**config.mk**
```make
export PLATFORM = ihp-sg13g2
export DESIGN_NAME = fetch_stage
export DESIGN_NICKNAME = d
export VERILOG_FILES = /design/src/rtl/fetch_stage.sv
export SDC_FILE = /design/constraint.sdc
export NUM_CORES = 1
export LEC_CHECK = 0
export ABC_CLOCK_PERIOD_IN_PS = 3300
export BUFFER_PORTS_ARGS = -buffer_cell sg13g2_buf_2
export CORE_ASPECT_RATIO = 0.9
export CORE_MARGIN = 20
export CORE_UTILIZATION = 55
export DETAILED_ROUTE_END_ITERATION = 10
export MAX_ROUTING_LAYER = Metal4
export PLACE_DENSITY = 0.81
export SLEW_MARGIN = 5
export SYNTH_ARGS = -nofsm -noshare
export SYNTH_HDL_FRONTEND = slang
export SYNTH_SLANG_ARGS = --single-unit
```
**constraint.sdc**
```tcl
create_clock -name clk -period 3.3 [get_ports clk]
set_clock_uncertainty 0.15 [all_clocks]
set_input_delay 0.495 -clock clk [delete_from_list [all_inputs] [get_ports clk]]
set_output_delay 0.495 -clock clk [all_outputs]
set_load 0.005 [all_outputs]
```
**src/rtl/fetch_stage.sv**
```systemverilog
// PC generation and instruction fetch front end: drives the async-read ROM and buffers
// {pc, instr} in a small queue that decode drains over a valid/ready handshake.
module fetch_stage #(
  parameter int unsigned     ALEN     = 32,
  parameter int unsigned     XLEN     = 32,
  parameter logic [ALEN-1:0] RESET_PC = '0,
  parameter int unsigned     FQ_DEPTH = 2
) (
  input  logic            clk,
  input  logic            rst,
  input  logic            fetch_en,
  input  logic            redirect_valid,
  input  logic [ALEN-1:0] redirect_pc,
  output logic [ALEN-1:0] imem_addr,
  output logic            imem_en,
  input  logic [XLEN-1:0] imem_instr,
  output logic            id_valid,
  input  logic            id_ready,
  output logic [ALEN-1:0] id_pc,
  output logic [XLEN-1:0] id_instr,
  output logic            fetch_fault
);

  localparam int unsigned PtrW = (FQ_DEPTH > 1) ? $clog2(FQ_DEPTH) : 1;
  localparam int unsigned CntW = $clog2(FQ_DEPTH + 1);

  typedef enum logic [1:0] {StBoot, StRun, StStall, StFault} state_e;

  state_e          state_q, state_d;
  logic [ALEN-1:0] pc_q, pc_d;
  logic [PtrW-1:0] rd_ptr_q, rd_ptr_d, wr_ptr_q, wr_ptr_d;
  logic [CntW-1:0] count_q, count_d;

  logic [ALEN-1:0] pc_mem_q    [FQ_DEPTH];
  logic [XLEN-1:0] instr_mem_q [FQ_DEPTH];

  logic full, deq, issue, misaligned;

  always_comb begin
    full       = (count_q == CntW'(FQ_DEPTH));
    id_valid   = (count_q != '0);
    deq        = id_valid && id_ready;
    issue      = (state_q == StRun) && !redirect_valid && (!full || deq);
    misaligned = redirect_valid && (redirect_pc[1:0] != 2'b00);

    imem_en     = issue;
    imem_addr   = pc_q;
    fetch_fault = (state_q == StFault);
    id_pc       = id_valid ? pc_mem_q[rd_ptr_q]    : '0;
    id_instr    = id_valid ? instr_mem_q[rd_ptr_q] : '0;
  end

  always_comb begin
    state_d  = state_q;
    pc_d     = pc_q;
    rd_ptr_d = rd_ptr_q;
    wr_ptr_d = wr_ptr_q;
    count_d  = count_q;

    unique case (state_q)
      StBoot:         state_d = StRun;
      StRun, StStall: state_d = fetch_en ? StRun : StStall;
      StFault:        state_d = StFault;
      default:        state_d = StBoot;
    endcase

    if (redirect_valid) begin
      // Flush wins over any same-cycle push or pop; low bits dropped for misaligned targets.
      pc_d     = {redirect_pc[ALEN-1:2], 2'b00};
      rd_ptr_d = '0;
      wr_ptr_d = '0;
      count_d  = '0;
      if (misaligned) begin
        state_d = StFault;
      end else if (state_q == StFault) begin
        state_d = fetch_en ? StRun : StStall;
      end
    end else begin
      if (issue) begin
        pc_d     = pc_q + ALEN'(4);
        wr_ptr_d = wr_ptr_q + PtrW'(1);
      end
      if (deq) begin
        rd_ptr_d = rd_ptr_q + PtrW'(1);
      end
      unique case ({issue, deq})
        2'b10:   count_d = count_q + CntW'(1);
        2'b01:   count_d = count_q - CntW'(1);
        default: count_d = count_q;
      endcase
    end
  end

  always_ff @(posedge clk or negedge rst) begin
    if (!rst) begin
      state_q  <= StBoot;
      pc_q     <= RESET_PC;
      rd_ptr_q <= '0;
      wr_ptr_q <= '0;
      count_q  <= '0;
    end else begin
      state_q  <= state_d;
      pc_q     <= pc_d;
      rd_ptr_q <= rd_ptr_d;
      wr_ptr_q <= wr_ptr_d;
      count_q  <= count_d;
    end
  end

  // Payload storage needs no reset; occupancy is tracked by count_q.
  always_ff @(posedge clk) begin
    if (issue) begin
      pc_mem_q[wr_ptr_q]    <= pc_q;
      instr_mem_q[wr_ptr_q] <= imem_instr;
    end
  end

endmodule

```
==> metrics.md, run 1 <==
| Metric | Value |
|---|---|
| Hold_buf cts | `0` |
| Worst-path maximum fanout | `8` |
| Starting Density | `~57%` |
| I/O Buffers | `~160` |
| Sequential area share after synthesis | `55.1%` |
| DRC viols | `0` |
| Vias in the first global route | `around 6300` |
| Worst R2R Setup Slack | `1.33 ns` |
| Leak pwr | `556 nW` |
| Clock sinks | `160` |
| Most numerous cell in the Yosys netlist | `dfrbpq_1` |
| WS Path Type | `flip-flop to primary output` |
| WP data required | `2.65 ns` |
| Vias/cell | `roughly 5.5` |
| Postcts setup bufs | `0` |
| Post-route cell area | `between 0.015 and 0.02 sq mm` |
| Power density cells | `around 350 mW/mm^2` |
| Register bit count reported by yosys | `160` |
| DR vias | `5948` |
| Core Rows | `39` |
| GRT overflow | `0` |
| Setup violations, final | `0` |
| CP Launch Type | `flip-flop` |
| Status | `finished with violations` |
| NumNets Final | `about 1100` |
| Hold crit path type | `input pin to flip-flop` |
| Fin Setup TNS | `0 ns` |
| Area post-placement | `approximately 0.017 sq mm` |
| Worst IR Drop VDD | `3640 uV` |
| WP data arrival | `~1.7 ns` |
| Synth Instances | `725` |
| Pre-CTS setup slack | `around 0.98 ns` |
| YS warnings | `1` |
| Routed length per instance | `around 26 microns` |
| Initial antenna violation count | `0` |
| Die area | `0.0403 sq mm` |
| GR Util All Layers | `about an eighth` |
| Worst-case reg-to-reg path depth | `6` |
| Clock Tree Root | `buf_8` |
| Synth-to-layout area growth | `27.1%` |
| Well tap count | `0` |
| TritonCTS Buffers | `~50` |
| Worst reg2reg endpoint | `instr_mem_q[0][26]` |
| Max cap viols | `0` |
| Ys flop type | `dfrbpq_1` |
| Fin. Hold Viols | `0` |
| Fin. max-slew vios | `0` |
| First-pass GRT wire length | `43.6 mm` |
| Max-fanout violation count | `1` |
| Dominant cell type by area after synthesis | `dfrbpq_1` |
| Rel. slew slack | `between 70% and 80%` |
| Area share of the largest cell type after synthesis | `55.1%` |
| Ports | `approximately 170` |
| Post-DP HPWL | `between 20 and 25 mm` |
| H-tree Lvls | `5` |
| CTS max path bufs | `3` |
| Pin count of the biggest net entering global routing | `17` |
| Mean Syn Cell Area | `19.6 sq um` |
| Crit end category | `primary output` |
| Final setup margin | `approximately 0.97 ns` |
| Final Wtd Congestion | `roughly 0.73` |
| Critical path capture point | `id_instr[28]` |
| Netlist cell types | `32` |
| Failing checks | `fanout limit` |
| # diodes | `0` |
| ANT nets after route | `0` |
| Crit path time final | `2.33 ns` |
| Worst Setup SP | `rd_ptr_q` |
| Clock Pin Slew Worst Setup and Hold Paths | `~0.03 ns` |
| Clock latency on the worst-skew pair | `0.38 ns` |
| RSZ-0062 raised after global routing | `no` |
| Layout cell share with drive strength beyond 1 | `20.3%` |
| Synth top cells by count | `160 x dfrbpq_1, 130 x mux2_1, 95 x nand2_1, 66 x nand2b_1, 63 x a21oi_1` |
| FF-to-FF Start | `state_q[1]` |
| Width of the die | `210 microns` |
| Cell area after synthesis | `0.0142 sq mm` |
| Area contributors post-synth | `dfrbpq_1 55%, mux2_1 17%, nand2_1 4.8%, nand2b_1 4.2%, a21oi_1 4.0%` |
| Post_cts resized | `0` |
| CTS tree | `built` |
| Tightest Pin Transition | `~0.7 ns` |
| Die Ht | `slightly below 200 microns` |
| Fmax | `between 0.4 and 0.5 GHz` |
| Core area | `~0.025 sq mm` |
| Iteration-0 DRC count of the detailed router | `roughly 280` |
| DRT Pass-1 Iters | `4` |
| Routed WL | `28.1 mm` |
| Tcrit/Tclk final | `between 70% and 80%` |
[critical path: stages (launching register included)]
cell and delay (ns):
dfrbpq_1 0.28, buf_1 0.19, buf_1 0.13, buf_1 0.13, buf_1 0.14, buf_1 0.17
nand2_1 0.08, a21oi_1 0.09, buf_2 0.10
[kinds of logic (layout without fill, tap and decap cells)]
group	count (synthesis)	in the layout	synth area share, %
multiplexers	130	130	16.6
XOR/XNOR	23	23	2.35
flip-flops	160	160	55.1
buffers and inverters	66	289	4.21
AND/OR/NAND/NOR	248	248	15.3
other	2	128	0.102
AO/OA/AOI/OAI	96	96	6.34
[sequential cells by signal, indices dropped and copies added (netlist names)]
register / count
count_q: 2
imem_addr: 30
instr_mem_q: 64
pc_mem_q: 60
rd_ptr_q: 1
state_q: 2
wr_ptr_q: 1
[through the flow]
step / power [mW] / std cells / hold slack, ns / util, %
floorplan: 4.04 / 851 / 0.149 / -
global placement: 4.27 / 1025 / 0.158 / 66.5
detailed placement: 4.31 / 1025 / 0.160 / 66.5
CTS: 6.38 / 1074 / 0.125 / 72.6
global route: 6.60 / 1074 / 0.108 / 72.6
finish: 6.36 / 1074 / 0.139 / 72.6
[worst min path at each step]
stage,from,end,slack (ns),cells after the start
after global routing,imem_instr[31],instr_mem_q[1][31],0.11,2
after CTS,rst,imem_addr[21],0.13,1
after global placement,pc_mem_q[1][14],pc_mem_q[1][14],0.16,1
after floorplan,instr_mem_q[1][30],instr_mem_q[1][30],0.15,1
final,redirect_pc[23],imem_addr[23],0.14,3
after detailed placement,pc_mem_q[1][14],pc_mem_q[1][14],0.16,1
[cell usage in the layout, fill, tap and decap left out]
cell type,synthesis,routed
a221oi_1,3,3
inv_1,6,6
buf_8,3,33
o21ai_1,25,25
tiehi,1,124
or3_1,1,1
nand2_1,95,95
xor2_1,15,15
xnor2_1,8,8
buf_2,13,167
nand4_1,13,13
a21o_1,1,1
a21oi_1,63,63
a21oi_2,1,1
mux2_1,130,130
and4_1,5,5
nor2_1,10,10
or2_1,2,2
and4_2,1,1
nor3_1,3,3
or4_1,7,7
buf_1,36,67
buf_16,0,16
nand3b_1,1,1
and3_1,4,4
nand2b_1,66,66
tielo,1,4
nand3_1,19,19
dfrbpq_1,160,160
nor2b_1,9,9
a22oi_1,3,3
and2_1,12,12
[area by class of cell]
cell class              instances  area [sq um]
repair buffers                234          2000
fillers                      1097          6830
multi-input cells             497          5770
flip-flops and latches        160          7840
clock buffers                  49          1500
inverters                       6          32.7
tie cells                     128           929
[routing by layer]
layer,vias up,global-route usage (%),routed length (microns)
Metal5,-,-,0
Metal4,0,0.135,490
Metal3,93,14.9,12400
Metal2,2667,23.6,15100
Metal1,3188,-,-
[where the power goes]
part	total, mW	switching (mW)	internal [mW]
Sequential	3.61	0.231	3.38
Clock	2.06	0.627	1.44
Combinational	0.685	0.261	0.424
Total	6.36	1.12	5.24
Power figures use the tool's default switching activity.
==> inputs of run 2 (changes only) <==
- ABC_CLOCK_PERIOD_IN_PS: 3300 -> 2000
- CORE_UTILIZATION: 55 -> 50
- PLACE_DENSITY: 0.81 -> 0.78
- clock period: 3.3 -> 2 ns (I/O delays scaled with it)
==> run 2 against run 1 <==
Against the previous run: the flow still finishes with violations (fanout limit); count of clock-buffer cells in the layout stayed put; non-clock buffer count grew 69; via count rose by 5.0%; cell area rose by 6.0%; critical path type unchanged.
==> metrics.md, run 2 (synthesized netlist as in run 1, its figures left out) <==
| Metric | Value |
|---|---|
| Fill count | `1198 (+9.2%)` |
| Area post-placement | `0.0167 sq mm (+0.47%)` |
| Fin. max-slew vios | `0 (unchanged)` |
| Highest-count cells in the layout ignoring fill and taps | `178 x buf_2, 159 x dfrbpq_1, 130 x mux2_1, 124 x tiehi, 95 x nand2_1` |
| Failing checks | `fanout limit` |
| Starting Density | `51.7% (-5.4 points)` |
| Post-DP HPWL | `22.1 mm (+3.3%)` |
| DR vias | `6245 (+5.0%)` |
| Clock Tree Root | `buf_8` |
| WP data arrival | `1.38 ns (-0.30 ns)` |
| Worst IR Drop VDD | `7950 uV (+120%)` |
| ANT nets after route | `0 (unchanged)` |
| H-tree Lvls | `5 (unchanged)` |
| Cells along the critical path | `nor2_1 -> buf_2 -> buf_1 -> buf_1 -> a21oi_1 -> buf_2` |
| Die Ht | `200 microns (+3.9%)` |
| Max-fanout violation count | `1 (unchanged)` |
| Worst R2R Setup Slack | `0.36 ns (-0.97 ns)` |
| Ports | `168 (unchanged)` |
| Well tap count | `0 (unchanged)` |
| Width of the die | `218 microns (+3.9%)` |
| Max cap viols | `0 (unchanged)` |
| Metal2 wire length | `16.7 mm (+10%)` |
| Hold crit path type | `input pin to flip-flop` |
| First-pass GRT wire length | `46.7 mm (+7.2%)` |
| Core Rows | `41 (+5.1%)` |
| Tcrit/Tclk final | `about 91%` |
| WS Path Type | `flip-flop to primary output` |
| Synth-to-layout area growth | `34.7%` |
| Routed WL | `30.7 mm (+9.4%)` |
| Critical path's slowest cell | `dfrbpq_1` |
| Clock Pin Slew Worst Setup and Hold Paths | `0.02 ns (about the same)` |
| Metal4 wire len | `511 microns (+4.3%)` |
| GRT overflow | `0 (unchanged)` |
| Die area | `0.0436 sq mm (+8.0%)` |
| Slowest stage delay, CP | `0.22 ns (-0.06 ns)` |
| I/O Buffers | `163 (unchanged)` |
| Setup violations, final | `0 (unchanged)` |
| Power density cells | `554 mW/mm^2 (+58%)` |
| Layout cell share with drive strength beyond 1 | `20.1% (-0.18 points)` |
| Vias in the first global route | `6664 (+6.1%)` |
| Routed length per instance | `26.9 microns (+2.8%)` |
| Top reg by flops | `instr_mem_q` |
| WHS Path Cells | `3 (unchanged)` |
| Final Wtd Congestion | `0.685 (-5.8%)` |
| Core area | `0.0275 sq mm (+11%)` |
| Leak pwr | `685 nW (+23%)` |
| Most common cell after layout, fill and taps aside | `buf_2` |
| CTS max path bufs | `3 (unchanged)` |
| Worst-case reg-to-reg path depth | `6 (unchanged)` |
| Post-route cell area | `0.0192 sq mm (+6.0%)` |
| Multi-input gate area | `0.00577 sq mm (unchanged)` |
| Pin count of the biggest net entering global routing | `17 (unchanged)` |
| RSZ-0062 raised after global routing | `no` |
| Crit path time final | `around 1.8 ns` |
| TritonCTS Buffers | `49 (unchanged)` |
| WP data required | `1.55 ns (-1.10 ns)` |
| Fmax | `about 0.55 GHz` |
| # diodes | `0 (unchanged)` |
| WHS | `0.0248 ns (-0.115 ns)` |
| Crit end category | `primary output` |
| Vias/cell | `5.46 (-1.3%)` |
| Max reg flops | `64 (unchanged)` |
| Seq. cell area | `0.00784 sq mm (about the same)` |
| DRT Pass-1 Iters | `4 (unchanged)` |
| GR Util All Layers | `13.0% (-0.064 points)` |
| Clock latency on the worst-skew pair | `0.37 ns (about the same)` |
| Initial antenna violation count | `0 (unchanged)` |
| Tightest Pin Transition | `0.290 ns (-0.414 ns)` |
| Status | `finished with violations` |
| DRC viols | `0 (unchanged)` |
| CTS tree | `built` |
| Rel. slew slack | `88.4% (+16 points)` |
| Worst-path maximum fanout | `8 (unchanged)` |
| Routed wl Metal3 | `13.5 mm (+8.8%)` |
| Clock sinks | `160 (unchanged)` |
| Iteration-0 DRC count of the detailed router | `319 (+14%)` |
| CP Launch Type | `flip-flop` |
| Fin. Hold Viols | `0 (unchanged)` |
| Fin Setup TNS | `0 ns (unchanged)` |
| NumNets Final | `1214 (+6.0%)` |
==> run 2: worst max-delay path: cells and delay by family (launching register included) <==
| kind | cells | cell delay [ns] |
|---|---|---|
| buffers and inverters | 4 | 0.61 |
| flip-flops | 1 | 0.22 |
| AND/OR/NAND/NOR | 1 | 0.10 |
| AO/OA/AOI/OAI | 1 | 0.09 |
==> run 2: report_power, final <==
part | switching (mW) | total [mW] | internal, mW
logic | 0.455 | 1.22 | 0.768
clock network | 1.06 | 3.43 | 2.37
registers | 0.390 | 5.96 | 5.57
==> run 2: path summary, 6_finish.rpt <==
check | start | endpoint
setup / recovery | count_q[1] | id_instr[0]
hold / removal | redirect_valid | imem_addr[3]
setup reg to reg | imem_addr[4] | imem_addr[18]
hold reg to reg | instr_mem_q[0][5] | instr_mem_q[0][5]
max in group asynchronous | rst | imem_addr[6]
min in group asynchronous | rst | imem_addr[11]
==> run 2: through the flow <==
stage / setup slack, ns / power, mW / utilization, % / std cells
6_report: 0.170 / 10.6 / 69.6 / 1143
5_1_grt: 0.0311 / 11.0 / 69.6 / 1143
4_1_cts: 0.100 / 10.6 / 69.6 / 1143
3_5_place_dp: 0.279 / 7.12 / 60.5 / 1033
3_3_place_gp: 0.340 / 7.06 / 60.5 / 1033
2_1_floorplan: 0.659 / 6.67 / - / 851
==> run 2: final cells by class <==
cell class | count | share of cell area (%)
multi-input combinational | 497 | 30.1
inverter | 6 | 0.171
timing repair buffer | 303 | 16.1
sequential | 160 | 40.9
clock buffer | 49 | 7.85
tie | 128 | 4.85
==> run 2: metal layers <==
layer,GRT usage (%),part of all wire (%)
Metal5,-,0
Metal4,0,1.7
Metal3,15.0,44
Metal2,23.5,54
==> run 2: repair_timing <==
action	in CTS	in global routing
setup endpoints to repair	0	2
hold buffers	61	0
endpoints found under the hold margin	94	0
resized for setup	0	1
setup buffers	0	0
==> inputs of run 3 (changes only) <==
- CORE_UTILIZATION: 50 -> 51
- CTS_BUF_LIST: default -> sg13g2_buf_4 sg13g2_buf_8
- PLACE_DENSITY: 0.78 -> 0.79
==> run 3 against run 2 <==
Against the previous run: the flow still finishes with violations (fanout limit); largest cell class unchanged; die area shrank 1.6%; largest power group unchanged; routed wire length shrank 7.0%; clock power shrank 20%.
==> metrics.md, run 3 (synthesized netlist as in run 1, its figures left out) <==
| Metric | Value |
|---|---|
| Worst-case reg-to-reg path depth | `8 (+2)` |
| Most common cell after layout, fill and taps aside | `buf_2` |
| Max-fanout violation count | `1 (unchanged)` |
| Worst IR Drop VDD | `7750 uV (-2.4%)` |
| Status | `finished with violations` |
| DRT Pass-1 Iters | `4 (unchanged)` |
| Metal4 wire len | `546 microns (+6.8%)` |
| Post-DP HPWL | `22.1 mm (about the same)` |
| Cells along the critical path | `buf_1 -> buf_1 -> buf_1 -> nand2b_1 -> a21oi_1 -> buf_2` |
| Crit path time final | `1.82 ns (-0.00800 ns)` |
| ANT nets after route | `0 (unchanged)` |
| Hold crit path type | `input pin to flip-flop` |
| CTS max path bufs | `3 (unchanged)` |
| Comb power frac | `11.8% (+0.3 points)` |
| H-tree Lvls | `5 (unchanged)` |
| Fin Setup TNS | `0 ns (unchanged)` |
| Worst-path maximum fanout | `8 (unchanged)` |
| Core area | `0.0272 sq mm (-1.1%)` |
| Flop pwr share | `60.3% (+4.1 points)` |
| Crit end category | `primary output` |
| Pin count of the biggest net entering global routing | `17 (unchanged)` |
| Clock latency on the worst-skew pair | `0.30 ns (-0.07 ns)` |
| NumNets Final | `1170 (-3.6%)` |
| Tcrit/Tclk final | `91.1% (-0.40 points)` |
| Max reg flops | `64 (unchanged)` |
| Tightest Pin Transition | `0.339 ns (+0.0488 ns)` |
| Area post-placement | `0.0168 sq mm (+0.80%)` |
| WS Path Type | `flip-flop to primary output` |
| Worst Hold Path EP | `imem_addr[8]` |
| Clock sinks | `160 (unchanged)` |
| Int Power | `8.09 mW (-7.2%)` |
| Multi-input gate area | `0.00577 sq mm (unchanged)` |
| Power density cells | `543 mW/mm^2 (-2.0%)` |
| Die area | `0.0429 sq mm (-1.6%)` |
| Ports | `168 (unchanged)` |
| Fin. Hold Viols | `0 (unchanged)` |
| # diodes | `0 (unchanged)` |
| Final Wtd Congestion | `0.699 (+2.1%)` |
| DR vias | `5882 (-5.8%)` |
| WP data required | `1.55 ns (about the same)` |
| Layout cell share with drive strength beyond 1 | `20.9% (+0.81 points)` |
| Vias in the first global route | `6363 (-4.5%)` |
| Critical path's slowest cell | `dfrbpq_1` |
| Seq. cell area | `0.00784 sq mm (about the same)` |
| Fill count | `1290 (+7.7%)` |
| Routed length per instance | `26.0 microns (-3.3%)` |
| Top sig layer | `Metal4` |
| CTS tree | `built` |
| TritonCTS Buffers | `49 (unchanged)` |
| Vias/cell | `5.35 (-2.0%)` |
| GRT overflow | `0 (unchanged)` |
| Synth-to-layout area growth | `27.6%` |
| WP data arrival | `1.37 ns (about the same)` |
| I/O Buffers | `163 (unchanged)` |
| Routed wl Metal3 | `12.3 mm (-8.7%)` |
| Clock share of power | `27.9% (-4.4 points)` |
| Sw power | `1.77 mW (-7.2%)` |
| Slowest stage delay, CP | `0.30 ns (+0.08 ns)` |
| FF-to-FF Start | `state_q[1]` |
| Clock Pin Slew Worst Setup and Hold Paths | `0.03 ns (about the same)` |
| CP Launch Type | `flip-flop` |
| DRC viols | `0 (unchanged)` |
| CP top delay family | `buffers and inverters` |
| Postcts setup bufs | `0 (unchanged)` |
| Fmax | `0.549 GHz (+0.44%)` |
| Post-route cell area | `0.0182 sq mm (-5.2%)` |
| Worst R2R Setup Slack | `0.27 ns (-0.09 ns)` |
| Width of the die | `216 microns (-0.81%)` |
| Well tap count | `0 (unchanged)` |
| Metal2 wire length | `15.7 mm (-6.1%)` |
| Core Rows | `41 (unchanged)` |
| Starting Density | `52.2% (+0.56 points)` |
| Max cap viols | `0 (unchanged)` |
| RSZ-0062 raised after global routing | `no` |
| Clock Tree Root | `buf_8` |
| Highest-count cells in the layout ignoring fill and taps | `172 x buf_2, 160 x dfrbpq_1, 130 x mux2_1, 124 x tiehi, 95 x nand2_1` |
| Worst path bufs/invs | `4 (unchanged)` |
| WHS Path Cells | `3 (unchanged)` |
| Crit-path most repeated cell | `buf_1` |
| GR Util All Layers | `12.5% (-0.55 points)` |
| Routed WL | `28.5 mm (-7.0%)` |
| Failing checks | `fanout limit` |
| Sw Share | `17.9% (about the same)` |
| Iteration-0 DRC count of the detailed router | `222 (-30%)` |
| Leak pwr | `693 nW (+1.2%)` |
| Rel. slew slack | `86.5% (-1.9 points)` |
| Die Ht | `198 microns (-0.79%)` |
| Top reg by flops | `instr_mem_q` |
| First-pass GRT wire length | `44.2 mm (-5.4%)` |
| Initial antenna violation count | `0 (unchanged)` |
| Hold_sp | `redirect_pc[8]` |
| Setup violations, final | `0 (unchanged)` |
| Fin. max-slew vios | `0 (unchanged)` |
| Worst reg2reg endpoint | `instr_mem_q[0][22]` |
==> run 3: worst max-delay path by stage <==
| stage | depth (start not counted) | slack [ns] | startpoint | to |
|---|---|---|---|---|
| finish | 6 | 0.18 | rd_ptr_q | id_pc[5] |
| global route | 6 | 0.02 | rd_ptr_q | id_pc[6] |
| CTS | 6 | 0.16 | rd_ptr_q | id_pc[5] |
| detailed placement | 9 | 0.15 | id_ready | instr_mem_q[0][23] |
| global placement | 8 | 0.35 | id_ready | pc_mem_q[1][29] |
| floorplan | 6 | 0.66 | imem_addr[11] | imem_addr[26] |
==> run 3: stage by stage <==
step | util (%) | setup slack [ns] | instances | hold WS [ns] | total power, mW
final | 66.7 | 0.178 | 1099 | 0.0249 | 9.85
after global routing | 66.7 | 0.0164 | 1099 | 0.00206 | 10.2
after CTS | 66.6 | 0.163 | 1098 | 0.00129 | 9.90
after detailed placement | 61.6 | 0.147 | 1037 | 0.159 | 7.12
after global placement | 61.6 | 0.352 | 1036 | 0.158 | 7.06
after floorplan | - | 0.659 | 851 | 0.149 | 6.67
==> run 3: power by group through the flow <==
stage | sequential, mW | clock, mW | combinational (mW)
finish | 5.94 | 2.75 | 1.16
global route | 6.02 | 2.92 | 1.30
CTS | 5.95 | 2.77 | 1.17
detailed placement | 5.98 | 0 | 1.14
global placement | 5.95 | 0 | 1.11
floorplan | 5.83 | 0 | 0.835
==> run 3: what timing repair did <==
item | 4_1_cts | 5_1_grt
hold buffers | 12 | 1
endpoints found under the hold margin | 12 | 1
gates resized for setup | 0 | 0
==> run 3: final cells by class <==
cell class / instances / area share (%)
Multi-Input combinational cell: 497 / 31.8
Timing Repair Buffer: 259 / 13.4
Sequential cell: 160 / 43.2
Clock buffer: 49 / 6.37
Inverter: 6 / 0.180
Tie cell: 128 / 5.12
==> run 3: worst register-to-register path: cells and delay by family (launching register included) <==
family	cells	stage delay, ns
AO/OA/AOI/OAI	1	0.15
buffers and inverters	4	0.71
flip-flops	1	0.19
multiplexers	1	0.15
AND/OR/NAND/NOR	2	0.26
==> run 3: routing by layer <==
metal | track usage (%) | vias to the layer above
Metal4 | 0.304 | 0
Metal5 | - | -
Metal2 | 22.7 | 2576
Metal3 | 14.0 | 65
Metal1 | - | 3241
